`config.mk`:
```
export PLATFORM = asap7
export DESIGN_NAME = adding_machine_loader
export DESIGN_NICKNAME = d
export VERILOG_FILES = /design/src/rtl/adding_machine_loader.sv
export SDC_FILE = /design/constraint.sdc
export NUM_CORES = 1
export LEC_CHECK = 0
export ABC_CLOCK_PERIOD_IN_PS = 250
export BUFFER_PORTS_ARGS = -buffer_cell BUFx2_ASAP7_75t_R
export CORE_MARGIN = 1
export CORE_UTILIZATION = 37
export CORNER = BC
export CTS_BUF_LIST = BUFx4_ASAP7_75t_R
export CTS_CLUSTER_DIAMETER = 10
export DETAILED_ROUTE_END_ITERATION = 10
export PLACE_DENSITY = 0.57
export SLEW_MARGIN = 25
export SYNTH_ARGS = -nofsm -noshare
export SYNTH_HDL_FRONTEND = slang
export SYNTH_SLANG_ARGS = --single-unit
```
`constraint.sdc`:
```
# times in ps, capacitances in fF
create_clock -name clk -period 250 [get_ports clk]
set_input_delay 75 -clock clk [delete_from_list [all_inputs] [get_ports clk]]
set_output_delay 75 -clock clk [all_outputs]
set_load 0.5 [all_outputs]
```
`src/rtl/adding_machine_loader.sv`:
```
// ----------------------------------------------------------------------------
// adding_machine_loader
//   Writes a burst of N 32-bit words from a valid/ready stream into the adding
//   machine's word memory at consecutive word addresses starting at 0.
//
// Ports
//   clk        in   rising-edge clock
//   reset      in   asynchronous active-low reset
//   start      in   begin a burst (honoured in IDLE only)
//   count      in   number of words in the burst (sampled with start)
//   in_valid   in   source presents in_data
//   in_data    in   word to store
//   in_ready   out  loader accepts in_data this cycle (high in LOAD)
//   mem_we     out  registered memory write enable
//   mem_addr   out  registered byte address {index, 2'b00}
//   mem_wdata  out  registered write data
//   busy       out  high in LOAD or DONE
//   done       out  one-cycle pulse when the burst completes
//   sum        out  running mod-2^32 sum of accepted words
//
// Configuration
//   CHECKSUM_EN  defined: sum register and adder are built.
//                undefined: sum is tied to zero.
// ----------------------------------------------------------------------------
module adding_machine_loader #(
    parameter int unsigned ADDR_W = 30
) (
    input  logic              clk,
    input  logic              reset,
    input  logic              start,
    input  logic [ADDR_W-1:0] count,
    input  logic              in_valid,
    input  logic [31:0]       in_data,
    output logic              in_ready,
    output logic              mem_we,
    output logic [31:0]       mem_addr,
    output logic [31:0]       mem_wdata,
    output logic              busy,
    output logic              done,
    output logic [31:0]       sum
);

    typedef enum logic [1:0] {
        IDLE = 2'd0,
        LOAD = 2'd1,
        DONE = 2'd2
    } state_t;

    state_t            state;
    state_t            state_nxt;
    logic [ADDR_W-1:0] index;
    logic [ADDR_W-1:0] remaining;
    logic              accept;
    logic              launch;

    assign accept = in_valid && in_ready;
    assign launch = (state == IDLE) && start;

    always_ff @(posedge clk or negedge reset) begin
        if (!reset) begin
            state <= IDLE;
        end else begin
            state <= state_nxt;
        end
    end

    always_comb begin
        state_nxt = state;
        in_ready  = 1'b0;
        busy      = 1'b1;
        done      = 1'b0;
        case (state)
            IDLE: begin
                busy = 1'b0;
                if (start) begin
                    state_nxt = (count == '0) ? DONE : LOAD;
                end
            end
            LOAD: begin
                in_ready = 1'b1;
                if (in_valid && remaining == ADDR_W'(1)) begin
                    state_nxt = DONE;
                end
            end
            DONE: begin
                // DONE lasts one cycle, so done doubles as its state decode;
                // it lines up with mem_we of the final word.
                done      = 1'b1;
                state_nxt = IDLE;
            end
            default: begin
                busy      = 1'b0;
                state_nxt = IDLE;
            end
        endcase
    end

    always_ff @(posedge clk or negedge reset) begin
        if (!reset) begin
            index     <= '0;
            remaining <= '0;
            mem_we    <= 1'b0;
            mem_addr  <= '0;
            mem_wdata <= '0;
        end else begin
            mem_we <= 1'b0;
            if (launch) begin
                index     <= '0;
                remaining <= count;
            end
            if (accept) begin
                mem_we    <= 1'b1;
                mem_addr  <= 32'({index, 2'b00});
                mem_wdata <= in_data;
                index     <= index + ADDR_W'(1);
                remaining <= remaining - ADDR_W'(1);
            end
        end
    end

`ifdef CHECKSUM_EN
    logic [31:0] sum_q;

    always_ff @(posedge clk or negedge reset) begin
        if (!reset) begin
            sum_q <= '0;
        end else if (launch) begin
            sum_q <= '0;
        end else if (accept) begin
            sum_q <= sum_q + in_data;
        end
    end

    assign sum = sum_q;
`else
    assign sum = '0;
`endif

endmodule

```
`asap7_excerpts/config.mk`:
```
# Some lines of asap7/config.mk
# The design's config.mk overrides what is set with ?=.
export DONT_USE_CELLS          = *x1p*_ASAP7* *xp*_ASAP7*
export DONT_USE_CELLS          += SDF* ICG*
export IO_PLACER_H             ?= M4
export IO_PLACER_V             ?= M5
export PLACE_DENSITY ?= 0.60
export MIN_ROUTING_LAYER       ?= M2
export MIN_CLK_ROUTING_LAYER   ?= M4
export MAX_ROUTING_LAYER       ?= M7
```
`asap7_excerpts/tech.lef`:
```
# Some lines of asap7/lef/asap7_tech_1x_201209.lef
LAYER M1
  TYPE ROUTING ;
  DIRECTION VERTICAL ;
  PITCH 0.036 ;
  WIDTH 0.018 ;
END M1
LAYER M2
  TYPE ROUTING ;
  DIRECTION HORIZONTAL ;
  WIDTH 0.018 ;
  PITCH 0.045 0.036 ;
END M2
LAYER M3
  TYPE ROUTING ;
  DIRECTION VERTICAL ;
  PITCH 0.036 ;
  WIDTH 0.018 ;
END M3
LAYER M4
  TYPE ROUTING ;
  DIRECTION HORIZONTAL ;
  PITCH 0.048 ;
  WIDTH 0.024 ;
END M4
LAYER M5
  TYPE ROUTING ;
  DIRECTION VERTICAL ;
  PITCH 0.048 ;
  WIDTH 0.024 ;
END M5
LAYER M6
  TYPE ROUTING ;
  DIRECTION HORIZONTAL ;
  PITCH 0.064 ;
  WIDTH 0.032 ;
END M6
LAYER M7
  TYPE ROUTING ;
  DIRECTION VERTICAL ;
  PITCH 0.064 ;
  WIDTH 0.032 ;
  TYPE ROUTING ;
  DIRECTION VERTICAL ;
END M7
# Some lines of asap7/lef/asap7sc7p5t_28_R_1x_220121a.lef
SITE asap7sc7p5t
  CLASS CORE ;
  SIZE 0.054 BY 0.270 ;
END asap7sc7p5t
```
`asap7_excerpts/setRC.tcl`:
```
# Some lines of asap7/setRC.tcl
# kohm/um and fF/um, for estimates until the routed wires are extracted.
set_layer_rc -layer M2 -resistance 4.62311E-02 -capacitance 1.84542E-01
set_layer_rc -layer M3 -resistance 3.63251E-02 -capacitance 1.53955E-01
set_layer_rc -layer M4 -resistance 2.03083E-02 -capacitance 1.89434E-01
set_layer_rc -layer M5 -resistance 1.93005E-02 -capacitance 1.71593E-01
set_layer_rc -layer M6 -resistance 1.18619E-02 -capacitance 1.76146E-01
set_layer_rc -layer M7 -resistance 1.25311E-02 -capacitance 1.47030E-01
set_wire_rc -signal -resistance 3.23151E-02 -capacitance 1.73323E-01
set_wire_rc -clock -resistance 5.13971E-02 -capacitance 1.44549E-01
```
`asap7_excerpts/cells.lib`:
```
/* Parts of the Liberty data used for synthesis and timing (excerpt, values as in the source).
   Cells: for some kinds of gate, the type with the most instances after synthesis of run 1. Some
   cells of the worst setup path after layout of run 1 are included. Delay tables are given for some
   arcs of that path. Units and nominal conditions, the same in each file, are given once.
   Everything else is left out. */
/* asap7/lib/NLDM/asap7sc7p5t_AO_RVT_FF_nldm_211120.lib.gz */
library (asap7sc7p5t_AO_RVT_FF_nldm_211120) {
  delay_model : table_lookup;
  capacitive_load_unit (1,ff);
  leakage_power_unit : "1pW";
  time_unit : "1ps";
  voltage_unit : "1V";
  nom_temperature : 0;
  nom_voltage : 0.77;
  operating_conditions (PVT_0P77V_0C) {
    process : 1;
    temperature : 0;
    voltage : 0.77;
  }
  cell (AO21x1_ASAP7_75t_R) {
    area : 0.08748;
    leakage_power () {
      value : 82.0151;
    }
    pin (Y) {
      direction : output;
      function : "(A1 * A2) + (B)";
    }
    pin (A1) {
      direction : input;
      capacitance : 0.620008;
      rise_capacitance : 0.620008;
      fall_capacitance : 0.611597;
    }
    pin (A2) {
      direction : input;
      capacitance : 0.634173;
      rise_capacitance : 0.634173;
      fall_capacitance : 0.634001;
    }
    pin (B) {
      direction : input;
      capacitance : 0.634463;
      rise_capacitance : 0.626818;
      fall_capacitance : 0.634463;
    }
  }
}
/* asap7/lib/NLDM/asap7sc7p5t_INVBUF_RVT_FF_nldm_220122.lib.gz */
library (asap7sc7p5t_INVBUF_RVT_FF_nldm_211120) {
  lu_table_template (delay_template_7x7_x1) {
    variable_1 : input_net_transition;
    variable_2 : total_output_net_capacitance;
  }
  cell (BUFx2_ASAP7_75t_R) {
    area : 0.0729;
    leakage_power () {
      value : 86.9786;
    }
    pin (Y) {
      direction : output;
      function : "A";
      timing () {
        related_pin : "A";
        timing_sense : positive_unate;
        timing_type : combinational;
        cell_fall (delay_template_7x7_x1) {
          index_1 ("5, 10, 20, 40, 80, 160, 320");
          index_2 ("1.44, 2.88, 5.76, 11.52, 23.04, 46.08, 92.16");
          values ( \
            "13.3951, 15.6055, 19.421, 26.363, 39.8217, 66.6058, 120.096", \
            "15.033, 17.2451, 21.0313, 27.9712, 41.4448, 68.2199, 121.71", \
            "18.1586, 20.3794, 24.1683, 31.066, 44.5322, 71.325, 124.821", \
            "22.9131, 25.2633, 29.1814, 36.1697, 49.6531, 76.4239, 129.922", \
            "29.5341, 32.0679, 36.0939, 43.2757, 56.7233, 83.4518, 136.725", \
            "38.7051, 41.5085, 45.8997, 53.2235, 66.7106, 93.3994, 146.873", \
            "51.8613, 55.0698, 59.9474, 67.7138, 81.4166, 108.192, 161.789" \
          );
        }
      }
    }
    pin (A) {
      direction : input;
      capacitance : 0.577042;
      rise_capacitance : 0.577042;
      fall_capacitance : 0.576706;
    }
  }
  cell (INVx1_ASAP7_75t_R) {
    area : 0.04374;
    leakage_power () {
      value : 32.6162;
    }
    pin (Y) {
      direction : output;
      function : "!A";
    }
    pin (A) {
      direction : input;
      capacitance : 0.683716;
      rise_capacitance : 0.683678;
      fall_capacitance : 0.683716;
    }
  }
  cell (INVx2_ASAP7_75t_R) {
    area : 0.05832;
    pin (Y) {
      direction : output;
      function : "!A";
      timing () {
        related_pin : "A";
        timing_sense : negative_unate;
        timing_type : combinational;
        cell_fall (delay_template_7x7_x1) {
          index_1 ("5, 10, 20, 40, 80, 160, 320");
          index_2 ("1.44, 2.88, 5.76, 11.52, 23.04, 46.08, 92.16");
          values ( \
            "4.47426, 6.20442, 9.5891, 16.3103, 29.6125, 56.3383, 109.688", \
            "5.5889, 7.70026, 11.1566, 17.8942, 31.1912, 57.9566, 111.218", \
            "7.02784, 9.84565, 14.151, 21.0103, 34.3626, 60.9401, 114.352", \
            "8.81972, 12.6278, 18.3764, 26.9845, 40.8532, 67.3162, 120.692", \
            "10.8972, 15.9492, 23.5895, 35.3561, 52.8341, 80.2448, 133.61", \
            "13.0908, 19.7824, 30.0078, 45.5245, 69.041, 104.484, 160.105", \
            "14.6247, 23.7224, 37.5652, 58.4144, 90.0868, 136.842, 207.862" \
          );
        }
      }
    }
    pin (A) {
      direction : input;
      capacitance : 1.32045;
      rise_capacitance : 1.31949;
      fall_capacitance : 1.32045;
    }
  }
}
/* asap7/lib/NLDM/asap7sc7p5t_SIMPLE_RVT_FF_nldm_211120.lib.gz */
library (asap7sc7p5t_SIMPLE_RVT_FF_nldm_250407) {
  cell (AND2x2_ASAP7_75t_R) {
    area : 0.08748;
    cell_leakage_power : 91.3895;
    leakage_power () {
      value : 91.3895;
    }
    pin (Y) {
      direction : output;
      function : "(A * B)";
    }
    pin (A) {
      direction : input;
      capacitance : 0.565527;
      rise_capacitance : 0.565527;
      fall_capacitance : 0.554236;
    }
    pin (B) {
      direction : input;
      capacitance : 0.577011;
      rise_capacitance : 0.576139;
      fall_capacitance : 0.577011;
    }
  }
}
/* asap7/lib/NLDM/asap7sc7p5t_SEQ_RVT_FF_nldm_220123.lib */
library (asap7sc7p5t_SEQ_RVT_FF_nldm_220123) {
  cell (DFFASRHQNx1_ASAP7_75t_R) {
    area : 0.37908;
    leakage_power () {
      value : 190.671;
    }
    pin (QN) {
      direction : output;
      function : "IQN";
    }
    pin (CLK) {
      direction : input;
      capacitance : 0.503152;
      rise_capacitance : 0.503152;
      fall_capacitance : 0.502958;
    }
    pin (D) {
      direction : input;
      capacitance : 0.623429;
      rise_capacitance : 0.623429;
      fall_capacitance : 0.620511;
    }
    pin (RESETN) {
      direction : input;
      capacitance : 0.802909;
      rise_capacitance : 0.802909;
      fall_capacitance : 0.800303;
    }
    pin (SETN) {
      direction : input;
      capacitance : 1.16446;
      rise_capacitance : 1.16211;
      fall_capacitance : 1.16446;
    }
    ff (IQN,IQNN) {
      clear : "!SETN";
      clocked_on : "CLK";
      next_state : "!D";
      preset : "!RESETN";
    }
  }
}
```
Cells and area after synthesis of run 1, for the excerpt's cell types
- instances and area (cell ; number ; area of all instances (um^2)):
    DFFASRHQNx1 ; 125 ; 47.385
    INVx1 ; 117 ; 5.118
    AO21x1 ; 68 ; 5.949
    BUFx2 ; 64 ; 4.666
    AND2x2 ; 44 ; 3.849
    other types (33) ; 273 ; 29.043
    all cells ; 691 ; 96.009

Slew, load and delay along the final worst setup path of run 1
With extracted wires. A load is pins plus wire; the timer also models wire resistance, so a delay can differ from the table's value at that load.
- kind: register to output
- launch clock arrival: 55.1 ps
- arc by arc (cell ; timing arc ; edge in and out ; input wire delay (ps) ; input slew (ps) ; fanout ; load (fF) ; arc delay (ps) ; arrival at the output (ps)):
    DFFASRHQNx1 ; CLK to QN ; rise to rise ; 0.0 ; 18.4 ; 4 ; 4.13 ; 54.2 ; 109.3
    INVx2 ; A to Y ; rise to fall ; 0.3 ; 35.7 ; 3 ; 2.81 ; 11.7 ; 121.3
    AND2x4 ; A to Y ; fall to fall ; 0.2 ; 14.9 ; 2 ; 2.01 ; 16.9 ; 138.4
    OR2x2 ; B to Y ; fall to fall ; 0.1 ; 6.2 ; 1 ; 1.34 ; 16.3 ; 154.9
    BUFx2 ; A to Y ; fall to fall ; 0.2 ; 7.8 ; 1 ; 0.74 ; 13.2 ; 168.3
- arrival time: 168.4 ps
- data required time: 175.0 ps
- setup slack: 6.6 ps

==> flow_metrics.tcl, run 1 <==
set metrics [dict create \
    ys_ff_latch 125 \
    ioPinCount 166 \
    report.final.slew_viol_count 0 \
    synth_top_area_share_pct 49.4 \
    final_area_um2 119 \
    synth_area_leaders "DFFASRHQNx1 (49%), AO21x1 (6.2%), INVx1 (5.3%)" \
    criticalPathCategory "reg2out" \
    postPlaceCellArea_um2 115 \
    period_needed_ps 243 \
    setup_violations 0 \
    ant_nets 0 \
    worst-path-max-fanout 4 \
    fin_util_pct 46.5 \
    cp.required_ps 175 \
    seq_area_frac_synth_pct 49.4 \
    syn_area_um2 96.0 \
    drcViolationCount 0 \
    synth_cells 691 \
    nets 1040 \
    maxSlewHeadroom_pct 72.0 \
    crit_chain "INVx2 > AND2x4 > OR2x2 > BUFx2" \
    clockRootBuffer "BUFx4" \
    tightestPinTransition_ps 89.7 \
    startpoint_type "register" \
    setup_ws_ps 6.63 \
    syn_avg_cell_area_um2 0.139 \
    cts_tree "done" \
    clk_pin_slew_ps 20 \
    fin_skew_ps 4.78 \
    track_usage_pct 7.73 \
    final_cell_mix "BUFx2 (130), DFFASRHQNx1 (125), TIEHIx1 (125), INVx1 (114), AO21x1 (68)" \
    max_stage_delay_ps 54 \
    area_growth_pct 23.9 \
    vias_per_cell 6.52 \
    cts_made_buffers 17 \
    ys.warnings.count 1 \
    crit_slowest_cell "DFFASRHQNx1" \
    hold_buffers 0 \
    io_buffer_count 131 \
    dp_hpwl_um 1540 \
    worstPathArrival_ps 168 \
    grt_max_degree 42 \
    avgRoutedWirePerCell_um 1.89 \
    status "finished clean" \
    vdd_ir_drop_max_v 0.00581 \
    cts_sinks 125 \
    routed_wl_um 2090 \
    grt_pass1_wl_um 3290 \
    endpoint_kind "primary output" \
    clockBufferDepth 2 \
    gr-total-overflow 0 \
    die_w_um 18.1 \
    fin_crit_sh_pct 97.3 \
    p_leak_nw 56.1 \
    die_h_um 18.1 \
    num_rows 59 \
    start_util_pct 37.6 \
    dieArea_um2 328 \
    total_power_mw 1.97 \
    ys_types 38 \
    fmax_ghz 4.11 \
    maxCapViolations 0 \
    clk_latency_ps 56 \
    hold_violations 0 \
    vias 7210 \
    dr.pass1.iters 4 \
    diodes 0 \
    min_path_type "in2async" \
    yosys.area.top_type "DFFASRHQNx1" \
    cts_max_level 4 \
    drt_iter0_drc 182 \
    core-area_um2 255 \
    grt_pass1_vias 6747 \
    drive_gt1_share_pct 33.4 \
    dpl_worst_slack_ps 11.7 \
    place_congestion 0.537 \
    layout_commonest_cell "BUFx2" \
    power_density_nw_per_um2 16600 \
]
[routing by layer]
| layer | GRT usage [%] | up-vias | wire length, um |
|---|---|---|---|
| M5 | 2.53 | 0 | 98 |
| M1 | - | 2711 | - |
| M3 | 14.7 | 405 | 972 |
| M4 | 2.81 | 117 | 198 |
| M6 | 0 | 0 | 0 |
| M7 | 0 | - | 0 |
| M2 | 18.1 | 3977 | 818 |
[critical path: cells and delay by family (launching register included)]
family | cells | cell delay [ps]
buf+inv | 2 | 25
flops | 1 | 54
simple gates | 2 | 33
[state kept, by name (all words and copies together), names as in the netlist]
name       cells
remaining     30
mem_we         1
index         30
mem_wdata     32
state          2
mem_addr      30
[logic make-up after synthesis]
group	count (synthesis)	share of synthesized area, %
buffers and inverters	186	10.8
other	2	0.0911
flip-flops	125	49.4
AO/OA/AOI/OAI	179	20.2
AND/OR/NAND/NOR	199	19.6
[final timing paths]
check	startpoint	depth (start not counted)	end	slack [ps]
max in group asynchronous	reset	2	remaining[19]	159
max reg2reg	index[0]	6	index[9]	18
min reg2reg	remaining[11]	1	remaining[11]	39
max	state[1]	4	busy	7
min in group clk	count[14]	3	remaining[14]	31
min	reset	1	mem_wdata[21]	22
[cells in the mapped netlist]
master       number
OA211x2          17
AO32x1            8
OR3x1            12
DFFASRHQNx1     125
AO22x1            2
BUFx4f            1
AND3x1           19
OAI22x1           1
BUFx3             2
AO21x1           68
AO21x2            3
AOI211x1          5
AO222x2           1
BUFx2            64
NAND2x1          36
OR4x1            10
BUFx6f            2
OA22x2            2
OAI21x1          15
AO221x1          13
INVx1           117
AND2x2           44
OA21x2           35
NOR2x1           23
AOI21x1           6
OR5x1             9
NOR3x1            3
OR3x4             1
OR3x2             1
AND4x1           18
AOI22x1           2
OR2x2             9
AND5x1            8
NAND3x1           1
OR4x2             5
TIEHIx1           1
TIELOx1           1
AO31x2            1
[where the power goes]
| group | internal [mW] | total (mW) | leakage, nW | switching, mW |
|---|---|---|---|---|
| clock network | 0.203 | 0.539 | 2.34 | 0.336 |
| registers | 0.740 | 0.825 | 13.9 | 0.0853 |
| logic | 0.306 | 0.608 | 39.9 | 0.302 |
| total | 1.25 | 1.97 | 56.1 | 0.723 |
[final cells by class]
| type | instances | area, um^2 |
|---|---|---|
| fillers | 1407 | 137 |
| flip-flops and latches | 125 | 47.4 |
| multi-input cells | 378 | 38.3 |
| repair buffers | 176 | 14.1 |
| tie cells | 159 | 6.95 |
| inverters | 117 | 5.18 |
| well taps | 118 | 3.44 |
| clock inverters | 15 | 1.79 |
| clock buffers | 17 | 1.74 |
[timing repair]
item,in CTS,in global routing
endpoints found under the hold margin,0,0
pin swaps,0,0
gates resized for setup,1,3
endpoints found under the setup margin,1,1
setup buffers,2,3
[stage by stage]
step,setup TNS [ps],hold WS (ps),instances
finish,0,21.9,1105
global route,-0.752,19.9,1105
CTS,0,23.2,1102
detailed placement,0,38.8,1068
global placement,0,38.7,1068
floorplan,0,37.1,848
Power figures use the tool's default switching activity.
==> run 2: changes to the inputs <==
--- a/config.mk
+++ b/config.mk
@@ -6,7 +6,7 @@
 export NUM_CORES = 1
 export LEC_CHECK = 0
 export ABC_CLOCK_PERIOD_IN_PS = 250
-export BUFFER_PORTS_ARGS = -buffer_cell BUFx2_ASAP7_75t_R
+export BUFFER_PORTS_ARGS = -buffer_cell BUFx4_ASAP7_75t_R
 export CORE_MARGIN = 1
 export CORE_UTILIZATION = 37
 export CORNER = BC
==> flow_metrics.tcl, run 2 (synthesis gave the netlist of run 1 again) <==
set metrics [dict create \
    cts_max_level 4 \
    gr-total-overflow 0 \
    hold_violations 0 \
    register_area_um2 47.4 \
    nets 1044 \
    die_h_um 18.1 \
    die_w_um 18.1 \
    route.m4.wl_um 197 \
    report.final.slew_viol_count 0 \
    vias_per_cell 6.51 \
    clockRootBuffer "BUFx4" \
    drcViolationCount 0 \
    power_density_nw_per_um2 16200 \
    maxSlewHeadroom_pct 65.7 \
    status "finished clean" \
    startpoint_type "register" \
    diodes 0 \
    worstPathArrival_ps 169 \
    layout_commonest_cell "BUFx4" \
    fin_util_pct 47.9 \
    routed_wl_um 2090 \
    dr.pass1.iters 4 \
    grt_pass1_vias 6509 \
    endpoint_kind "primary output" \
    cts_tree "done" \
    top_register "mem_wdata" \
    cts_sinks 125 \
    num_rows 59 \
    final_cell_count_no_fill 1109 \
    criticalPathCategory "reg2out" \
    place_congestion 0.548 \
    drive_gt1_share_pct 33.7 \
    period_needed_ps 244 \
    wl_m2_um 828 \
    maxCapViolations 0 \
    start_util_pct 37.6 \
    cts_made_buffers 17 \
    cp.required_ps 175 \
    drt_iter0_drc 202 \
    ioPinCount 166 \
    rsz0062_at_grt "false" \
    fmax_ghz 4.10 \
    grt_pass1_wl_um 3230 \
    fin_setup_tns_ps 0 \
    holdWs_ps 25.9 \
    clockBufferDepth 2 \
    largest_register_ff_count 32 \
    multi_input_area_um2 38.3 \
    fin_crit_sh_pct 97.5 \
    area_growth_pct 27.5 \
    hold_buffers 0 \
    avgRoutedWirePerCell_um 1.88 \
    ant_nets 0 \
    final_cell_mix "BUFx4 (150), DFFASRHQNx1 (125), TIEHIx1 (125), INVx1 (114), AO21x1 (68)" \
    p_leak_nw 60.2 \
    core-area_um2 255 \
    nFillCells 1378 \
    min_path_type "in2async" \
    total_power_mw 1.99 \
    wl_m3_um 959 \
    fin_skew_ps 4.46 \
    dp.cells 1072 \
    worst-path-max-fanout 2 \
    vias 7220 \
    dieArea_um2 328 \
    clk_pin_slew_ps 17 \
    io_buffer_count 131 \
    vdd_ir_drop_max_v 0.00518 \
    track_usage_pct 7.65 \
    grt_max_degree 43 \
    clk_latency_ps 56 \
    tightestPinTransition_ps 110 \
    setup_violations 0 \
    dp_hpwl_um 1570 \
]
run 2: cell count changes in the layout (fill, tap and decap cells not counted), sizes merged:
cell / before / now
BUF: 193 / 199
CKINVDC: 2 / 0
run 2: cell type report:
| type | instances | area share, % |
|---|---|---|
| clock buffer | 19 | 1.58 |
| inverter | 117 | 4.23 |
| clock inverter | 13 | 0.762 |
| timing repair buffer | 180 | 14.9 |
| sequential | 125 | 38.7 |
| tie | 159 | 5.68 |
| multi-input combinational | 378 | 31.3 |
| tap | 118 | 2.81 |
run 2: worst max-delay path, stage by stage, from the launching register on:
cell	delay, ps
DFFASRHQNx1	48
BUFx3	19
AND2x4	13
OR2x2	16
BUFx4	18
run 2: repair_timing:
action,CTS,global route
cloned,0,0
pin swaps,0,1
setup buffers,3,2
setup endpoints to repair,2,1
resized for setup,2,2
run 2: stage by stage:
stage	instance area, um^2	worst slack [ps]
final	122	6.34
after global routing	122	0.281
after floorplan	103	19.3
after CTS	122	1.21
after global placement	119	4.17
after detailed placement	119	1.76
run 2: path summary, 6_finish.rpt:
check	startpoint	end	slack, ps	depth (start not counted)
setup / recovery	state[0]	busy	6	4
max in group asynchronous	reset	mem_wdata[0]	154	2
min in group clk	count[14]	remaining[14]	36	3
setup reg to reg	index[2]	index[9]	19	6
hold / removal	reset	mem_wdata[13]	26	1
hold reg to reg	remaining[11]	remaining[11]	38	1
run 2: metal layers:
metal,part of all wire (%),track usage (%),vias up
M7,0,0,-
M6,0,0,0
M5,5.0,2.48,0
M4,9.4,2.88,116
M3,46,14.3,411
M2,40,18.1,3974
M1,-,-,2719
run 2: power breakdown:
| part | total, mW | internal, mW | switching (mW) | leakage [nW] |
|---|---|---|---|---|
| registers | 0.830 | 0.741 | 0.0887 | 13.9 |
| logic | 0.657 | 0.358 | 0.299 | 44.3 |
| clock network | 0.500 | 0.204 | 0.297 | 2.07 |
| total | 1.99 | 1.30 | 0.684 | 60.2 |
==> run 3: changes to the inputs <==
--- a/config.mk
+++ b/config.mk
@@ -5,6 +5,7 @@
 export SDC_FILE = /design/constraint.sdc
 export NUM_CORES = 1
 export LEC_CHECK = 0
+export ABC_AREA = 1
 export ABC_CLOCK_PERIOD_IN_PS = 250
 export BUFFER_PORTS_ARGS = -buffer_cell BUFx4_ASAP7_75t_R
 export CORE_MARGIN = 1
==> flow_metrics.tcl, run 3 <==
set metrics [dict create \
    yosysMostFrequentCell "NOR2x1" \
    maxCapViolations 0 \
    synth_cells 825 \
    synth_top_area_share_pct 43.4 \
    diodes 0 \
    endpoint_kind "primary output" \
    ant_nets 0 \
    cts_sinks 125 \
    fin_setup_tns_ps 0 \
    grt_max_degree 56 \
    fmax_ghz 4.11 \
    gr-total-overflow 0 \
    yosys-top-cells-count "NOR2x1 (140), INVx1 (129), DFFASRHQNx1 (125)" \
    fin_skew_ps 4.85 \
    drcViolationCount 0 \
    layout_commonest_cell "BUFx4" \
    largest_register_ff_count 32 \
    dp.cells 1195 \
    vias_per_cell 6.23 \
    hold_buffers 0 \
    reg2reg_from "state[1]" \
    final_cell_count_no_fill 1229 \
    rsz0062_at_grt "true" \
    clockRootBuffer "BUFx4" \
    clk_pin_slew_ps 19 \
    vias 7655 \
    synth_area_leaders "DFFASRHQNx1 (43%), NOR2x1 (11%), AO21x1 (6.7%)" \
    power_density_nw_per_um2 25500 \
    setup_violations 0 \
    holdWs_ps 32.4 \
    ys_types 33 \
    worstPathArrival_ps 168 \
    reg2reg_slack_ps 34 \
    io_buffer_count 131 \
    track_usage_pct 7.85 \
    seq_area_frac_synth_pct 43.4 \
    start_util_pct 37.5 \
    crit_slowest_cell "DFFASRHQNx1" \
    postPlaceCellArea_um2 131 \
    drt_iter0_drc 192 \
    dp_hpwl_um 1730 \
    grt_pass1_wl_um 3690 \
    cts_made_buffers 17 \
    ioPinCount 166 \
    fin_util_pct 46.0 \
    syn_avg_cell_area_um2 0.132 \
    num_rows 63 \
    routed_wl_um 2320 \
    criticalPathCategory "reg2out" \
    avgRoutedWirePerCell_um 1.89 \
    nFillCells 1610 \
    place_congestion 0.546 \
    final_cell_mix "BUFx4 (148), NOR2x1 (140), INVx1 (129), DFFASRHQNx1 (125), TIEHIx1 (125)" \
    status "finished clean" \
    die_h_um 19.2 \
    cts_max_level 4 \
    area_growth_pct 22.7 \
    syn_area_um2 109 \
    report.final.slew_viol_count 0 \
    min_path_type "in2async" \
    ys_ff_latch 125 \
    die_w_um 19.2 \
    dieArea_um2 368 \
    nets 1157 \
    final_area_um2 134 \
    dr.pass1.iters 4 \
    maxSlewHeadroom_pct 69.6 \
    cp.required_ps 175 \
    p_leak_nw 63.3 \
    cp_top_family "flip-flops" \
    max_stage_delay_ps 52 \
    core-area_um2 291 \
    cts_tree "done" \
    ys.warnings.count 1 \
    worst-path-max-fanout 3 \
    async_reset_ff_share_pct 100 \
    clk_latency_ps 56 \
    drive_gt1_share_pct 23.8 \
    cp_num_buf_inv 2 \
    startpoint_type "register" \
    period_needed_ps 243 \
    tightestPinTransition_ps 97.3 \
    vdd_ir_drop_max_v 0.00737 \
    r2r_end "remaining[5]" \
    grt_pass1_vias 7203 \
    crit_chain "INVx2 > AND2x4 > OR2x2 > BUFx6f" \
    clockBufferDepth 2 \
    yosys.area.top_type "DFFASRHQNx1" \
    top_register "mem_wdata" \
    fin_crit_sh_pct 97.2 \
    r2r_cells 6 \
    synth-main-ff-cell "DFFASRHQNx1" \
    hold_violations 0 \
]
[run 3: cell count changes after synthesis, moves of 14 or more]
cell | previous run | this run
XOR2x2 | 0 | 14
OA21x2 | 35 | 14
BUFx2 | 64 | 49
NOR2x1 | 23 | 140
AO21x1 | 68 | 84
OA211x2 | 17 | 0
NAND2x1 | 36 | 67
AND2x2 | 44 | 24
[run 3: final cells by class]
type | instances | area (um^2) | share of cell area, %
sequential | 125 | 47.4 | 35.4
tap | 126 | 3.67 | 2.74
tie | 159 | 6.95 | 5.19
timing repair buffer | 153 | 16.0 | 11.9
clock buffer | 19 | 1.94 | 1.45
inverter | 133 | 5.89 | 4.40
clock inverter | 12 | 0.904 | 0.675
multi-input combinational | 502 | 51.2 | 38.2
[run 3: how the worst max path moves through the flow]
stage | startpoint | cells past startpoint | endpoint
2_1_floorplan | start | 5 | remaining[10]
3_3_place_gp | start | 7 | remaining[5]
3_5_place_dp | start | 7 | remaining[5]
4_1_cts | state[0] | 4 | in_ready
5_1_grt | state[0] | 4 | busy
6_report | state[0] | 4 | busy
[run 3: worst reg2reg max path, stage delays in order, from the launching register on]
cell         delay [ps]
DFFASRHQNx1          58
AND3x1               34
BUFx6f               27
INVx1                37
OA21x2               23
AND2x2               16
AOI21x1               8
[run 3: repair_timing]
action / CTS / global route
cloned: 0 / 0
setup buffers: 3 / 0
resized for setup: 2 / 2
endpoints found under the hold margin: 0 / 0
endpoints found under the setup margin: 1 / 2
pin swaps: 0 / 0
[run 3: cells by family (layout without fill, tap and decap cells)]
group	after synthesis	after routing	synth area share, %
xor+xnor	18	18	2.70
buf+inv	196	317	9.79
other cells	2	159	0.0801
compound gates	176	176	16.9
simple gates	308	308	27.1
flops	125	125	43.4
[run 3: through the flow]
stage               total power [mW]  setup WS [ps]
global placement                2.90           10.4
CTS                             3.44           3.19
detailed placement              2.91           9.02
global route                    3.56          -1.85
finish                          3.42           6.91
floorplan                       2.45           53.3
[run 3: power breakdown]
group | total (mW) | switching (mW) | internal (mW)
logic | 1.63 | 0.801 | 0.833
clock network | 0.507 | 0.303 | 0.204
registers | 1.28 | 0.262 | 1.01
total | 3.42 | 1.37 | 2.05
[run 3: layer usage]
| metal | wire [um] | global-route usage, % | share of wire (%) | vias up |
|---|---|---|---|---|
| M7 | 0 | 0 | 0 | - |
| M6 | 0 | 0 | 0 | 0 |
| M5 | 85 | 2.33 | 3.7 | 0 |
| M4 | 226 | 2.69 | 9.7 | 90 |
| M3 | 993 | 13.7 | 43 | 394 |
| M2 | 1020 | 20.2 | 44 | 4216 |
| M1 | - | - | - | 2955 |
